**config.mk**
```make
export PLATFORM = ihp-sg13g2
export DESIGN_NAME = dbg_trigger_unit
export DESIGN_NICKNAME = d
export VERILOG_FILES = /design/src/rtl/dbg_trigger_unit.sv
export SDC_FILE = /design/constraint.sdc
export NUM_CORES = 1
export LEC_CHECK = 0
export BUFFER_PORTS_ARGS = -buffer_cell sg13g2_buf_2
export CORE_ASPECT_RATIO = 0.9
export CORE_MARGIN = 18
export CORE_UTILIZATION = 49
export CTS_CLUSTER_DIAMETER = 30
export CTS_CLUSTER_SIZE = 6
export DETAILED_ROUTE_END_ITERATION = 8
export HOLD_SLACK_MARGIN = 0.1
export PLACE_DENSITY_LB_ADDON = 0.08
export SYNTH_ARGS = -nofsm -noshare
export SYNTH_HDL_FRONTEND = slang
export SYNTH_SLANG_ARGS = --single-unit
```
**constraint.sdc**
```tcl
create_clock -name cpu_clk -period 2.23 [get_ports cpu_clk]
set_clock_uncertainty 0.2 [all_clocks]
set_input_delay 0.446 -clock cpu_clk [delete_from_list [all_inputs] [get_ports cpu_clk]]
set_output_delay 0.446 -clock cpu_clk [all_outputs]
set_load 0.01 [all_outputs]
```
**src/rtl/dbg_trigger_unit.sv**
```systemverilog
// ============================================================================
// Module  : dbg_trigger_unit
// Brief   : Execute-address trigger unit (mcontrol-style) that feeds the debug
//           mode controller's breakpoint input. Optional NAPOT matching is
//           enabled by defining DBG_TRIG_NAPOT_EN.
// Revision: 1.0 - initial release
// ============================================================================
`default_nettype none

module dbg_trigger_unit #(
  parameter int NUM_TRIG = 2,
  parameter int PC_WIDTH = 32
) (
  input  logic                cpu_clk,
  input  logic                cpu_rst,
  input  logic                csr_wr_en,
  input  logic [11:0]         csr_addr,
  input  logic [31:0]         csr_wdata,
  output logic [31:0]         csr_rdata,
  input  logic                dec_valid,
  input  logic [PC_WIDTH-1:0] dec_pc,
  input  logic                dbg_mode,
  input  logic                resumereq_w1,
  output logic                breakpoint,
  output logic [2:0]          trig_hit_idx
);

  localparam int SEL_W = (NUM_TRIG > 1) ? $clog2(NUM_TRIG) : 1;

  localparam logic [11:0] c_tselect_addr = 12'h7A0;
  localparam logic [11:0] c_tdata1_addr  = 12'h7A1;
  localparam logic [11:0] c_tdata2_addr  = 12'h7A2;

  typedef enum logic [2:0] {
    ST_IDLE      = 3'd0,
    ST_FIRED     = 3'd1,
    ST_WAIT_HALT = 3'd2,
    ST_HALTED    = 3'd3,
    ST_SKIP      = 3'd4
  } state_e;

  state_e              state_q;
  logic                bp_q;
  logic [2:0]          idx_q;
  logic [SEL_W-1:0]    tsel_q;
  logic [NUM_TRIG-1:0] exec_q;
  logic [NUM_TRIG-1:0] hit_q;
  logic [NUM_TRIG-1:0] hit_d;
  logic [PC_WIDTH-1:0] tdata2_q [NUM_TRIG];
`ifdef DBG_TRIG_NAPOT_EN
  logic [NUM_TRIG-1:0] match_q;
`endif

  logic [NUM_TRIG-1:0] w_match;
  logic [2:0]          w_low_idx;
  logic                w_fire;
  logic                w_wr_sel;
  logic                w_wr_t1;
  logic                w_wr_t2;

`ifdef DBG_TRIG_NAPOT_EN
  // t ^ (t+1) sets exactly bits [k:0], k = trailing-ones count of t.
  function automatic logic napot_cmp(input logic [PC_WIDTH-1:0] pc,
                                     input logic [PC_WIDTH-1:0] t);
    logic [PC_WIDTH-1:0] care;
    care = ~(t ^ (t + PC_WIDTH'(1)));
    return ((pc ^ t) & care) == '0;
  endfunction
`endif

  always_comb begin
    w_match   = '0;
    w_low_idx = '0;
    for (int i = 0; i < NUM_TRIG; i++) begin
`ifdef DBG_TRIG_NAPOT_EN
      w_match[i] = exec_q[i] && dec_valid &&
                   (match_q[i] ? napot_cmp(dec_pc, tdata2_q[i])
                               : (dec_pc == tdata2_q[i]));
`else
      w_match[i] = exec_q[i] && dec_valid && (dec_pc == tdata2_q[i]);
`endif
    end
    for (int i = NUM_TRIG - 1; i >= 0; i--) begin
      if (w_match[i]) w_low_idx = 3'(i);
    end
  end

  assign w_fire   = (state_q == ST_IDLE) && !dbg_mode && (|w_match);
  assign w_wr_sel = csr_wr_en && (csr_addr == c_tselect_addr) &&
                    (csr_wdata < 32'(NUM_TRIG));
  assign w_wr_t1  = csr_wr_en && (csr_addr == c_tdata1_addr) && dbg_mode;
  assign w_wr_t2  = csr_wr_en && (csr_addr == c_tdata2_addr) && dbg_mode;

  // Hardware set is OR-ed in after the software value so it wins a collision.
  always_comb begin
    hit_d = hit_q;
    if (w_wr_t1) hit_d[tsel_q] = csr_wdata[20];
    if (w_fire)  hit_d = hit_d | w_match;
  end

  always_comb begin
    csr_rdata = '0;
    case (csr_addr)
      c_tselect_addr: csr_rdata = 32'(tsel_q);
      c_tdata1_addr: begin
        csr_rdata[31:28] = 4'h2;
        csr_rdata[27]    = 1'b1;
        csr_rdata[20]    = hit_q[tsel_q];
`ifdef DBG_TRIG_NAPOT_EN
        csr_rdata[7]     = match_q[tsel_q];
`endif
        csr_rdata[2]     = exec_q[tsel_q];
      end
      c_tdata2_addr: csr_rdata = 32'(tdata2_q[tsel_q]);
      default:       csr_rdata = '0;
    endcase
  end

  always_ff @(posedge cpu_clk or posedge cpu_rst) begin
    if (cpu_rst) begin
      state_q <= ST_IDLE;
      bp_q    <= 1'b0;
      idx_q   <= '0;
      tsel_q  <= '0;
      exec_q  <= '0;
      hit_q   <= '0;
`ifdef DBG_TRIG_NAPOT_EN
      match_q <= '0;
`endif
      for (int i = 0; i < NUM_TRIG; i++) tdata2_q[i] <= '0;
    end else begin
      hit_q <= hit_d;
      bp_q  <= 1'b0;
      if (w_wr_sel) tsel_q <= csr_wdata[SEL_W-1:0];
      if (w_wr_t1) begin
        exec_q[tsel_q]  <= csr_wdata[2];
`ifdef DBG_TRIG_NAPOT_EN
        match_q[tsel_q] <= (csr_wdata[10:7] == 4'd1);
`endif
      end
      if (w_wr_t2) tdata2_q[tsel_q] <= csr_wdata[PC_WIDTH-1:0];

      case (state_q)
        ST_IDLE: begin
          if (dbg_mode) begin
            state_q <= ST_HALTED;
          end else if (w_fire) begin
            state_q <= ST_FIRED;
            bp_q    <= 1'b1;
            idx_q   <= w_low_idx;
          end
        end
        ST_FIRED:     state_q <= ST_WAIT_HALT;
        ST_WAIT_HALT: if (dbg_mode) state_q <= ST_HALTED;
        ST_HALTED:    if (resumereq_w1 || !dbg_mode) state_q <= ST_SKIP;
        // The resumed instruction is swallowed here so it cannot re-trap.
        ST_SKIP:      if (dec_valid) state_q <= ST_IDLE;
        default:      state_q <= ST_IDLE;
      endcase
    end
  end

  assign breakpoint   = bp_q;
  assign trig_hit_idx = idx_q;

endmodule

`default_nettype wire

```
**Word level (Yosys, flattened, before mapping)**

Index checks and enable logic that the tools add are counted.

- Bitwise gates (word level): 3
- Equality and inequality tests: 13
- Magnitude comparators: 5
- Mux-type cells: 33
- Reductions and logical operators: 20

Operator list:

| cell | count |
|---|---|
| two-way mux 32 bit | 4 |
| bitwise mux 64 bit | 1 |
| equality test 32 bit | 2 |
| equality test 12 x 11 -> 1 bit, second input constant | 3 |
| demux 32 bit (select 1 bit) | 1 |
| less-than comparator 32 x 2 -> 1 bit, second input constant | 1 |
| two-way mux 3 bit | 6 |
| two-way mux 17 bit | 1 |
| one-hot mux 3 bit (5 select lines) | 1 |
| logical AND 1 bit | 14 |
| one-hot mux 5 bit (2 select lines) | 1 |
| two-way mux 1 bit | 9 |
| equality test 3 x 2 -> 1 bit, second input constant | 2 |
| two-way mux 6 bit | 1 |
| != test 2 bit, second input constant | 3 |
| bitwise mux 2 bit | 2 |
| two-way mux 2 bit | 2 |
| one-hot mux 1 bit (2 select lines) | 2 |
| one-hot mux 2 bit (2 select lines) | 1 |
| AND reduction 4 bit | 1 |
| equality test 3 x 1 -> 1 bit, second input constant | 1 |
| equality test 3 bit, second input constant | 1 |
| logical NOT 3 bit | 1 |
| != test 3 bit, second input constant | 1 |
| 12 further kinds | 12 |

- Output and inout bits: 36
- Word-level logic and storage cells: 82
- Bits in registers: 76

**Logic depth before layout (Yosys ltp)**

Gate-level depths: netlist (run 1).

- Word-level depth: 8
- Gate-level depth with buffers: 7
- Depth with buffers taken out: 6

**Worst setup path before layout (run 1)**

Ideal clock, no wire load.

- Kind: input to output
- From: input csr_addr[2]
- To: output csr_rdata[27]
- Data required time: 1.584 ns
- Data arrival time: 1.284 ns
- Setup slack: 0.300 ns
- Cell stages on the path: 6
- Path through: nor4_2 > nand4_1 > nor2_2 > nand2_2 > buf_1 > o21ai_1

- Longest elaborated chain between the ends: 2

RTL lines:

| item | line | text |
|---|---|---|
| start, declared | 17 | `input logic [11:0] csr_addr,` |
| equality test 12 x 11 -> 1 bit | 103 | `case (csr_addr)` |
| one-hot mux 5 bit (2 select lines) (*) | 103 |  |
| end, declared | 19 | `output logic [31:0] csr_rdata,` |

Every way passes the cells marked *; elsewhere a longest branch is shown, timed or not.

**Worst setup path after layout (run 1)**

Ends and elaborated chain as after synthesis.

==> results.py, run 1 <==
metrics = {
    "placed_design": {
        "placed_cells": 545,
        "gp_congestion": 0.508,
        "post-dp-hpwl_um": 14500,
        "io_buffer_count": 115,
    },
    "hold_path": {
        "hold_path.class": "flop to flop",
        "worstHoldEndpoint": "state_q[1]$_DFFE_PP0P_",
        "hold_start": "state_q[2]$_DFFE_PP0P_",
        "hold_depth": 1,
    },
    "setup_path": {
        "crit_slowest_cell": "nor3_1",
        "timing.rr.end": "state_q[0]$_DFFE_PP0P_",
        "critPathRequiredTime_ns": 1.58,
        "crit_path_cell_trace": "buf_2 -> nor4_2 -> nand4_1 -> buf_1 -> nor3_1 -> inv_1 -> o21ai_1 -> buf_2",
        "endpoint_kind": "output pin",
        "reg2reg_depth": 7,
        "worst_path_largest_cell_delay_ns": 0.25,
        "reg2reg_slack_ns": 0.64,
        "critPathLaunchType": "input pin",
        "critPathMostFrequentCell": "buf_2",
        "crit_path_max_fanout": 4,
        "r2r-start": "tdata2_q[1]$_DFFE_PP0P_",
        "arrival_ns": 1.47,
        "crit_type": "input pin to output pin",
    },
    "drt": {
        "postRouteAntennaNets": 0,
        "viasPerCell": 5.82,
        "wl_metal2_um": 8990,
        "first_iter_violations": 200,
        "drt_wl_total_um": 17500,
        "dr.pass1.iters": 4,
        "drc": 0,
        "wl_metal4_um": 346,
        "wl_per_cell_um": 30.4,
        "via_count": 3362,
        "wl_metal3_um": 8210,
    },
    "cts": {
        "cts_tree": "done",
        "cts_setup_buffers": 0,
        "root_buffer": "buf_4",
        "clk_pin_slew_ns": 0.03,
        "cts_resized": 0,
        "cts_sinks": 74,
        "clock_path_buffers": 2,
        "cts_buffers": 17,
        "clkLatencyLatePin_ns": 0.33,
        "ctsHoldBuffers": 2,
        "cts_max_level": 4,
    },
    "yosys": {
        "netlist_area_um2": 7670,
        "ys_seq_area_frac": 0.473,
        "synthMuxAreaShare": 0.168,
        "synth_area_leader_cell": "dfrbpq_1",
        "synthXorXnorAreaFrac": 0.121,
        "synth_top_area_frac": 0.473,
        "synth_compound_area_frac": 0.0520,
        "synth.area.top_cells": "dfrbpq_1 47%, mux2_1 17%, xor2_1 11%",
        "synth_comb_area_leader": "multiplexers",
        "synthSimpleGateAreaFrac": 0.154,
        "netlist_instances": 408,
        "synth_area_per_cell_um2": 18.8,
        "yosysWarnings": 1,
        "ys_seq_elements": 74,
        "yosys.cell_types.count": 28,
    },
    "timing": {
        "finalCritPeriodShare": 0.949,
        "drv_fanout": 1,
        "finalMaxSlewViolations": 0,
        "min_period_ns": 2.12,
        "finalHoldViolations": 0,
        "worst_pin_slew_ns": 0.351,
        "max_slew_margin": 0.860,
        "setup_violations": 0,
        "fmax_mhz": 473,
        "finalSetupTns_ns": 0,
        "whs_ns": 0.100,
        "rsz0062_at_grt": "false",
    },
    "global_route": {
        "antenna_found_initial": 0,
        "first_global_vias": 3688,
        "grt_overflow": 0,
        "grtUsageTotal": 0.0939,
        "grt_pass1_wl_um": 26600,
        "grt_start_max_net_pins": 17,
    },
    "floorplan": {
        "ios": 118,
        "core_area_um2": 15400,
        "tapcell.inserted": 0,
        "die_h_um": 155,
        "rows": 31,
        "die_w_um": 168,
        "dieArea_um2": 26000,
        "initial_core_util": 0.498,
    },
    "layout": {
        "fillCellCount": 796,
        "final_core_util": 0.616,
        "drive_gt1_frac": 0.258,
        "fin_cells": 578,
        "final_cell_mix": "122 x buf_2, 74 x dfrbpq_1, 71 x mux2_1",
        "multi_input_area_um2": 3800,
        "fin_nets": 656,
        "area_delta_synth_final_pct": 23.7,
        "diodes": 0,
        "seq_area_um2": 3630,
        "final_common_cell": "buf_2",
    },
    "power": {
        "p_per_area_nw_per_um2": 310,
        "p_leak_nw": 429,
        "power_mw": 2.94,
        "ir_drop_v": 0.00262,
    },
    "outcome": {
        "violations": "max-fanout violations",
        "outcome": "finished with violations",
    },
    "run": {
        "drv_cap": 0,
    },
}
[flip-flops by register name, indices dropped and copies added, names as in the netlist]
name / count
breakpoint: 1
exec_q: 2
hit_q: 2
state_q: 3
tdata2_q: 64
trig_hit_idx: 1
tsel_q: 1
[how the worst max path moves through the flow]
stage | from | to | depth (start not counted)
2_1_floorplan | cpu_rst | breakpoint$_DFF_PP0_ | 1
3_3_place_gp | csr_addr[2] | csr_rdata[2] | 8
4_1_cts | csr_addr[2] | csr_rdata[27] | 8
5_1_grt | csr_addr[2] | csr_rdata[2] | 8
3_5_place_dp | csr_addr[2] | csr_rdata[27] | 8
6_report | csr_addr[2] | csr_rdata[27] | 8
[area by class of cell]
cell class	instances	area share
multi-input cells	306	0.400
flip-flops and latches	74	0.382
repair buffers	167	0.168
clock buffers	17	0.0413
clock inverters	6	0.00344
inverters	6	0.00344
tie cells	2	0.00153
[power breakdown]
part,total [mW],internal [mW],switching [mW]
combinational,0.190,0.0916,0.0984
sequential,1.83,1.82,0.00960
clock,0.921,0.549,0.373
total,2.94,2.46,0.481
[synthesized netlist by cell type]
library cell and count:
tielo 1, nand2b_1 1, xor2_1 56, mux2_1 71, buf_8 3, nor4_1 27, nand3_1 5, nand3b_1 2
xnor2_1 8, nor2_2 2, dfrbpq_1 74, inv_1 6, nand4_1 7, nor2b_1 33, nor3_1 2, nand2_1 8
nor2_1 32, or4_1 1, o21ai_1 8, or2_1 2, nor4_2 1, nand2_2 1, a221oi_1 1, a21o_1 1
a21oi_1 33, buf_2 3, buf_1 15, and2_1 4
[critical path, delay by kind of cell]
kind / cells / cell delay [ns]
AOI/OAI and AO/OA: 1 / 0.07
and+or+nand+nor: 3 / 0.54
buffers and inverters: 4 / 0.40
[per-layer routing]
| metal | part of all wire | up-vias | GRT usage |
|---|---|---|---|
| Metal1 | - | 1808 | - |
| Metal2 | 0.51 | 1501 | 0.228 |
| Metal3 | 0.47 | 53 | 0.155 |
| Metal4 | 0.020 | 0 | 0.00178 |
| Metal5 | 0 | - | 0 |
[kinds of logic after synthesis]
kind of cell,count (synthesis)
xor gates and xnor gates,64
buffers and inverters,27
AOI/OAI and AO/OA,43
and+or+nand+nor,128
muxes,71
DFF,74
other,1
[per-stage QoR]
| stage | setup slack (ns) | instance area (µm²) |
|---|---|---|
| global placement | 0.124 | 8900 |
| global route | 0.0337 | 9490 |
| floorplan | 0.0883 | 7680 |
| finish | 0.114 | 9490 |
| CTS | 0.115 | 9360 |
| detailed placement | 0.116 | 8900 |
No activity file was read; power rests on OpenSTA's default activity.
==> run 2, diff against run 1 <==
--- a/config.mk
+++ b/config.mk
@@ -8,7 +8,7 @@
 export BUFFER_PORTS_ARGS = -buffer_cell sg13g2_buf_2
 export CORE_ASPECT_RATIO = 0.9
 export CORE_MARGIN = 18
-export CORE_UTILIZATION = 49
+export CORE_UTILIZATION = 50
 export CTS_CLUSTER_DIAMETER = 30
 export CTS_CLUSTER_SIZE = 6
 export DETAILED_ROUTE_END_ITERATION = 8
==> constraint.sdc (replaced) <==
create_clock -name cpu_clk -period 2.1 [get_ports cpu_clk]
set_clock_uncertainty 0.2 [all_clocks]
set_input_delay 0.42 -clock cpu_clk [delete_from_list [all_inputs] [get_ports cpu_clk]]
set_output_delay 0.42 -clock cpu_clk [all_outputs]
set_load 0.01 [all_outputs]
==> results.py, run 2 (synthesis results as in run 1) <==
metrics = {
    "outcome": {
        "outcome": "finished with violations",
        "violations": "max-fanout violations",
    },
    "layout": {
        "drive_gt1_frac": 0.252,
        "top_register": "tdata2_q",
        "final_cell_mix": "123 x buf_2, 74 x dfrbpq_1, 71 x mux2_1",
        "fillCellCount": 735,
        "area_delta_synth_final_pct": 29.3,
        "fin_nets": 685,
        "largest_register_ffs": 64,
        "final_area_um2": 9920,
        "diodes": 0,
        "largestRegisters": "tdata2_q (64), state_q (3)",
        "final_common_cell": "buf_2",
    },
    "timing": {
        "min_period_ns": 2.02,
        "layout_setup_ws_ns": 0.0788,
        "fmax_mhz": 495,
        "setup_violations": 0,
        "finalHoldViolations": 0,
        "whs_ns": 0.0998,
        "finalSetupTns_ns": 0,
        "finalMaxSlewViolations": 0,
        "worst_pin_slew_ns": 0.315,
        "finalCritPeriodShare": 0.962,
        "rsz0062_at_grt": "false",
        "max_slew_margin": 0.875,
        "drv_fanout": 1,
    },
    "placed_design": {
        "post-place-ws_ns": 0.0520,
        "gp_congestion": 0.537,
        "post-dp-hpwl_um": 14800,
        "io_buffer_count": 115,
        "placed_area_um2": 8970,
    },
    "power": {
        "p_per_area_nw_per_um2": 317,
        "p_leak_nw": 366,
        "power_mw": 3.14,
        "ir_drop_v": 0.00217,
    },
    "drt": {
        "dr.pass1.iters": 4,
        "drt_wl_total_um": 18300,
        "wl_per_cell_um": 30.1,
        "viasPerCell": 5.87,
        "first_iter_violations": 194,
        "postRouteAntennaNets": 0,
        "drc": 0,
        "via_count": 3561,
    },
    "global_route": {
        "grt_pass1_wl_um": 27700,
        "grtUsageTotal": 0.0984,
        "grt_start_max_net_pins": 17,
        "first_global_vias": 3895,
        "antenna_found_initial": 0,
        "grt_overflow": 0,
    },
    "hold_path": {
        "worstHoldEndpoint": "state_q[1]$_DFFE_PP0P_",
        "hold_start": "state_q[2]$_DFFE_PP0P_",
        "hold_path.class": "flop to flop",
        "hold_depth": 1,
    },
    "cts": {
        "cts_sinks": 74,
        "cts_buffers": 17,
        "cts_tree": "done",
        "clkLatencyLatePin_ns": 0.33,
        "cts_max_level": 4,
        "clock_path_buffers": 2,
        "root_buffer": "buf_4",
        "clk_pin_slew_ns": 0.03,
    },
    "setup_path": {
        "reg2reg_depth": 6,
        "r2r-start": "tdata2_q[44]$_DFFE_PP0P_",
        "critPathMostFrequentCell": "buf_2",
        "critPathLaunchType": "input pin",
        "cp_top_family": "simple AND/OR/NAND/NOR gates",
        "crit_path_max_fanout": 7,
        "endpoint_kind": "output pin",
        "crit_type": "input pin to output pin",
        "arrival_ns": 1.40,
        "crit_path_cell_trace": "buf_2 -> nor4_2 -> nand4_1 -> nor2_2 -> nand2_2 -> buf_4 -> buf_1 -> nor2_1 -> buf_2",
        "crit_slowest_cell": "nand4_1",
        "timing.rr.end": "hit_q[0]$_DFF_PP0_",
        "cp_num_buf_inv": 4,
        "reg2reg_slack_ns": 0.44,
        "critPathRequiredTime_ns": 1.48,
        "worst_path_largest_cell_delay_ns": 0.17,
    },
    "floorplan": {
        "rows": 30,
        "core_area_um2": 14800,
        "die_h_um": 153,
        "dieArea_um2": 25600,
        "ios": 118,
        "tapcell.inserted": 0,
        "initial_core_util": 0.520,
        "die_w_um": 167,
    },
    "run": {
        "drv_cap": 0,
    },
}
-- run 2: changes by cell type in the layout (fill, tap and decap cells not counted), sizes merged --
cell         delta
dlygate4sd3    +21
buf             +8
-- run 2: metrics by stage --
stage	instances	util
detailed placement	552	0.608
finish	607	0.672
CTS	605	0.670
floorplan	409	-
global placement	552	0.608
global route	607	0.672
-- run 2: layer usage --
layer	wire, µm	vias up	track usage	part of all wire
Metal5	0	-	0	0
Metal4	438	0	0.00430	0.024
Metal3	8420	70	0.161	0.46
Metal2	9410	1621	0.238	0.52
Metal1	-	1870	-	-
-- run 2: area by class of cell --
cell class,count,area (µm²),share of cell area
tie,2,14.5,0.00146
clock inverter,6,32.7,0.00329
clock buffer,17,392,0.0395
timing repair buffer,196,2020,0.204
sequential,74,3630,0.366
inverter,6,34.5,0.00348
multi-input combinational,306,3800,0.383
-- run 2: worst max path at each step --
stage / startpoint / to / slack (ns) / depth (start not counted)
final: csr_addr[2] / csr_rdata[14] / 0.08 / 9
after global routing: csr_addr[2] / csr_rdata[15] / 0.004 / 9
after CTS: csr_addr[2] / csr_rdata[4] / 0.05 / 9
after detailed placement: csr_addr[2] / csr_rdata[3] / 0.05 / 9
after global placement: csr_addr[2] / csr_rdata[3] / 0.08 / 9
after floorplan: csr_addr[2] / csr_rdata[27] / 0.22 / 6
-- run 2: worst reg2reg max path, stage by stage, from the launching register on --
cell and delay, ns:
dfrbpq_1 0.21, xor2_1 0.15, nor4_1 0.31, nand4_1 0.18, nor4_1 0.25, and2_1 0.17
or2_1 0.08
-- run 2: report_power, final --
group | total, mW | switching, mW | internal (mW)
Sequential | 1.95 | 0.0112 | 1.93
Combinational | 0.230 | 0.109 | 0.121
Clock | 0.969 | 0.386 | 0.582
Total | 3.14 | 0.507 | 2.64
-- run 2: what timing repair did --
item	in CTS	in global routing
setup endpoints to repair	0	8
hold buffers	30	1
setup buffers	0	1
gates resized for setup	0	2
endpoints found under the hold margin	54	1
==> run 3, diff against run 2 <==
--- a/config.mk
+++ b/config.mk
@@ -5,8 +5,9 @@
 export SDC_FILE = /design/constraint.sdc
 export NUM_CORES = 1
 export LEC_CHECK = 0
+export ABC_AREA = 1
 export BUFFER_PORTS_ARGS = -buffer_cell sg13g2_buf_2
-export CORE_ASPECT_RATIO = 0.9
+export CORE_ASPECT_RATIO = 1.75
 export CORE_MARGIN = 18
 export CORE_UTILIZATION = 50
 export CTS_CLUSTER_DIAMETER = 30
@@ -14,6 +15,7 @@
 export DETAILED_ROUTE_END_ITERATION = 8
 export HOLD_SLACK_MARGIN = 0.1
 export PLACE_DENSITY_LB_ADDON = 0.08
+export SLEW_MARGIN = 30
 export SYNTH_ARGS = -nofsm -noshare
 export SYNTH_HDL_FRONTEND = slang
 export SYNTH_SLANG_ARGS = --single-unit
==> results.py, run 3 <==
metrics = {
    "outcome": {
        "outcome": "finished with violations",
        "violations": "max-fanout violations",
    },
    "layout": {
        "diodes": 0,
        "area_delta_synth_final_pct": 19.5,
        "final_area_um2": 10600,
        "largestRegisters": "tdata2_q (64), state_q (3)",
        "fin_cells": 850,
        "drive_gt1_frac": 0.195,
        "top_register": "tdata2_q",
        "final_common_cell": "nand2_1",
        "fin_nets": 928,
        "final_cell_mix": "137 x nand2_1, 119 x nor2_1, 118 x buf_2",
        "largest_register_ffs": 64,
    },
    "cts": {
        "cts_tree": "done",
        "cts_setup_buffers": 0,
        "cts_buffers": 17,
        "cts_sinks": 74,
        "clkLatencyLatePin_ns": 0.30,
        "root_buffer": "buf_8",
        "cts_max_level": 4,
        "clock_path_buffers": 2,
        "clk_pin_slew_ns": 0.03,
    },
    "placed_design": {
        "placed_cells": 826,
        "io_buffer_count": 115,
        "post-place-ws_ns": 0.0727,
        "placed_area_um2": 9840,
        "post-dp-hpwl_um": 18900,
        "gp_congestion": 0.593,
    },
    "yosys": {
        "synth.area.top_cells": "dfrbpq_1 41%, nand2_1 11%, nor2_1 9.7%",
        "synth_top_area_frac": 0.407,
        "ys.flop_type": "dfrbpq_1",
        "yosys.cell_types.count": 30,
        "ys_seq_area_frac": 0.407,
        "netlist_area_um2": 8910,
        "ys_seq_elements": 74,
        "netlist_instances": 679,
        "synth_common_cells": "137 x nand2_1, 119 x nor2_1, 89 x inv_1",
        "synth_area_per_cell_um2": 13.1,
        "yosysWarnings": 1,
        "yosysMostFrequentCell": "nand2_1",
        "synth_area_leader_cell": "dfrbpq_1",
    },
    "global_route": {
        "grt_pass1_wl_um": 34100,
        "antenna_found_initial": 0,
        "first_global_vias": 4937,
        "grt_start_max_net_pins": 17,
        "grt_overflow": 0,
        "grtUsageTotal": 0.109,
    },
    "drt": {
        "drt_wl_total_um": 22600,
        "via_count": 4930,
        "postRouteAntennaNets": 0,
        "first_iter_violations": 357,
        "viasPerCell": 5.80,
        "dr.pass1.iters": 5,
        "wl_per_cell_um": 26.6,
        "drc": 0,
    },
    "timing": {
        "min_period_ns": 1.97,
        "fmax_mhz": 509,
        "worst_pin_slew_ns": 0.243,
        "rsz0062_at_grt": "false",
        "finalHoldViolations": 0,
        "finalMaxSlewViolations": 0,
        "setup_violations": 0,
        "finalSetupTns_ns": 0,
        "layout_setup_ws_ns": 0.134,
        "finalCritPeriodShare": 0.936,
        "max_slew_margin": 0.903,
        "drv_fanout": 1,
    },
    "floorplan": {
        "tapcell.inserted": 0,
        "rows": 46,
        "ios": 118,
        "core_area_um2": 17400,
        "dieArea_um2": 29100,
        "die_h_um": 213,
        "initial_core_util": 0.511,
        "die_w_um": 137,
    },
    "power": {
        "intPower_mw": 3.20,
        "netSwitchingPower_uw": 665,
        "comb_power_share": 0.066,
        "power_frac_clock": 0.425,
        "swShare": 0.172,
        "p_per_area_nw_per_um2": 363,
        "ir_drop_v": 0.00428,
        "seqPwrFrac": 0.509,
        "p_leak_nw": 475,
    },
    "setup_path": {
        "endpoint_kind": "output pin",
        "crit_path_max_fanout": 8,
        "crit_type": "input pin to output pin",
        "reg2reg_slack_ns": 0.58,
        "critPathLaunchType": "input pin",
        "critPathRequiredTime_ns": 1.48,
        "arrival_ns": 1.35,
    },
    "hold_path": {
        "hold_path.class": "flop to flop",
    },
    "run": {
        "drv_cap": 0,
    },
}
-- run 3: cell count changes after synthesis, sizes merged, moves of 4 or more --
cell / before / now
buf: 21 / 28
inv: 6 / 90
mux2: 71 / 2
nand2: 9 / 157
nand2b: 1 / 9
nand3: 5 / 13
nor2: 34 / 122
nor2b: 33 / 18
nor3: 2 / 6
nor4: 28 / 3
o21ai: 8 / 80
xnor2: 8 / 16
xor2: 56 / 6
-- run 3: worst paths after layout --
check,startpoint,to,cells after the start
min in group asynchronous,cpu_rst,tdata2_q[36]$_DFFE_PP0P_,2
max in group asynchronous,cpu_rst,tdata2_q[24]$_DFFE_PP0P_,4
setup / recovery,csr_addr[10],csr_rdata[11],11
hold / removal,tdata2_q[45]$_DFFE_PP0P_,tdata2_q[45]$_DFFE_PP0P_,2
hold reg to reg,tdata2_q[45]$_DFFE_PP0P_,tdata2_q[45]$_DFFE_PP0P_,2
setup reg to reg,tdata2_q[56]$_DFFE_PP0P_,state_q[1]$_DFFE_PP0P_,12
-- run 3: kinds of logic after synthesis --
kind of cell | count (synthesis) | synth area share
AOI/OAI and AO/OA | 120 | 0.123
muxes | 2 | 0.00408
buffers and inverters | 118 | 0.122
and+or+nand+nor | 342 | 0.306
DFF | 74 | 0.407
xor gates and xnor gates | 22 | 0.0359
other | 1 | 0.000815
-- run 3: final cells by class --
class,count,area [µm²]
Fill cell,1006,6810
Multi-Input combinational cell,486,4180
Sequential cell,74,3630
Timing Repair Buffer,175,1540
Clock buffer,17,749
Inverter,90,494
Clock inverter,6,32.7
Tie cell,2,14.5
-- run 3: critical path: stages --
cell and delay (ns):
buf_2 0.06, inv_2 0.03, nor2_2 0.04, nand3_1 0.10
nand3b_1 0.14, nor2_2 0.07, inv_1 0.12, buf_8 0.12
buf_4 0.09, nor2_1 0.07, buf_2 0.10
-- run 3: power groups by stage --
| stage | clock network (mW) | logic (mW) | registers (mW) |
|---|---|---|---|
| 6_report | 1.64 | 0.254 | 1.97 |
| 5_1_grt | 1.72 | 0.281 | 1.97 |
| 4_1_cts | 1.66 | 0.252 | 1.97 |
| 3_5_place_dp | 0 | 0.251 | 1.98 |
| 3_3_place_gp | 0 | 0.247 | 1.98 |
| 2_1_floorplan | 0 | 0.142 | 1.98 |
-- run 3: routing by layer --
metal	routed length, µm	track usage
Metal2	11900	0.290
Metal3	9410	0.156
Metal4	1330	0.00778
Metal5	8	0
-- run 3: stage by stage --
| stage | power, mW | hold slack (ns) | utilization |
|---|---|---|---|
| after floorplan | 2.12 | 0.0673 | - |
| after global placement | 2.23 | 0.0806 | 0.564 |
| after detailed placement | 2.24 | 0.0818 | 0.564 |
| after CTS | 3.87 | 0.100 | 0.610 |
| after global routing | 3.96 | 0.109 | 0.610 |
| final | 3.87 | 0.101 | 0.610 |
-- run 3: what timing repair did --
item,CTS,global route
hold buffers,1,0
endpoints found under the setup margin,0,4
gates resized for setup,0,1
hold endpoints to repair,1,0
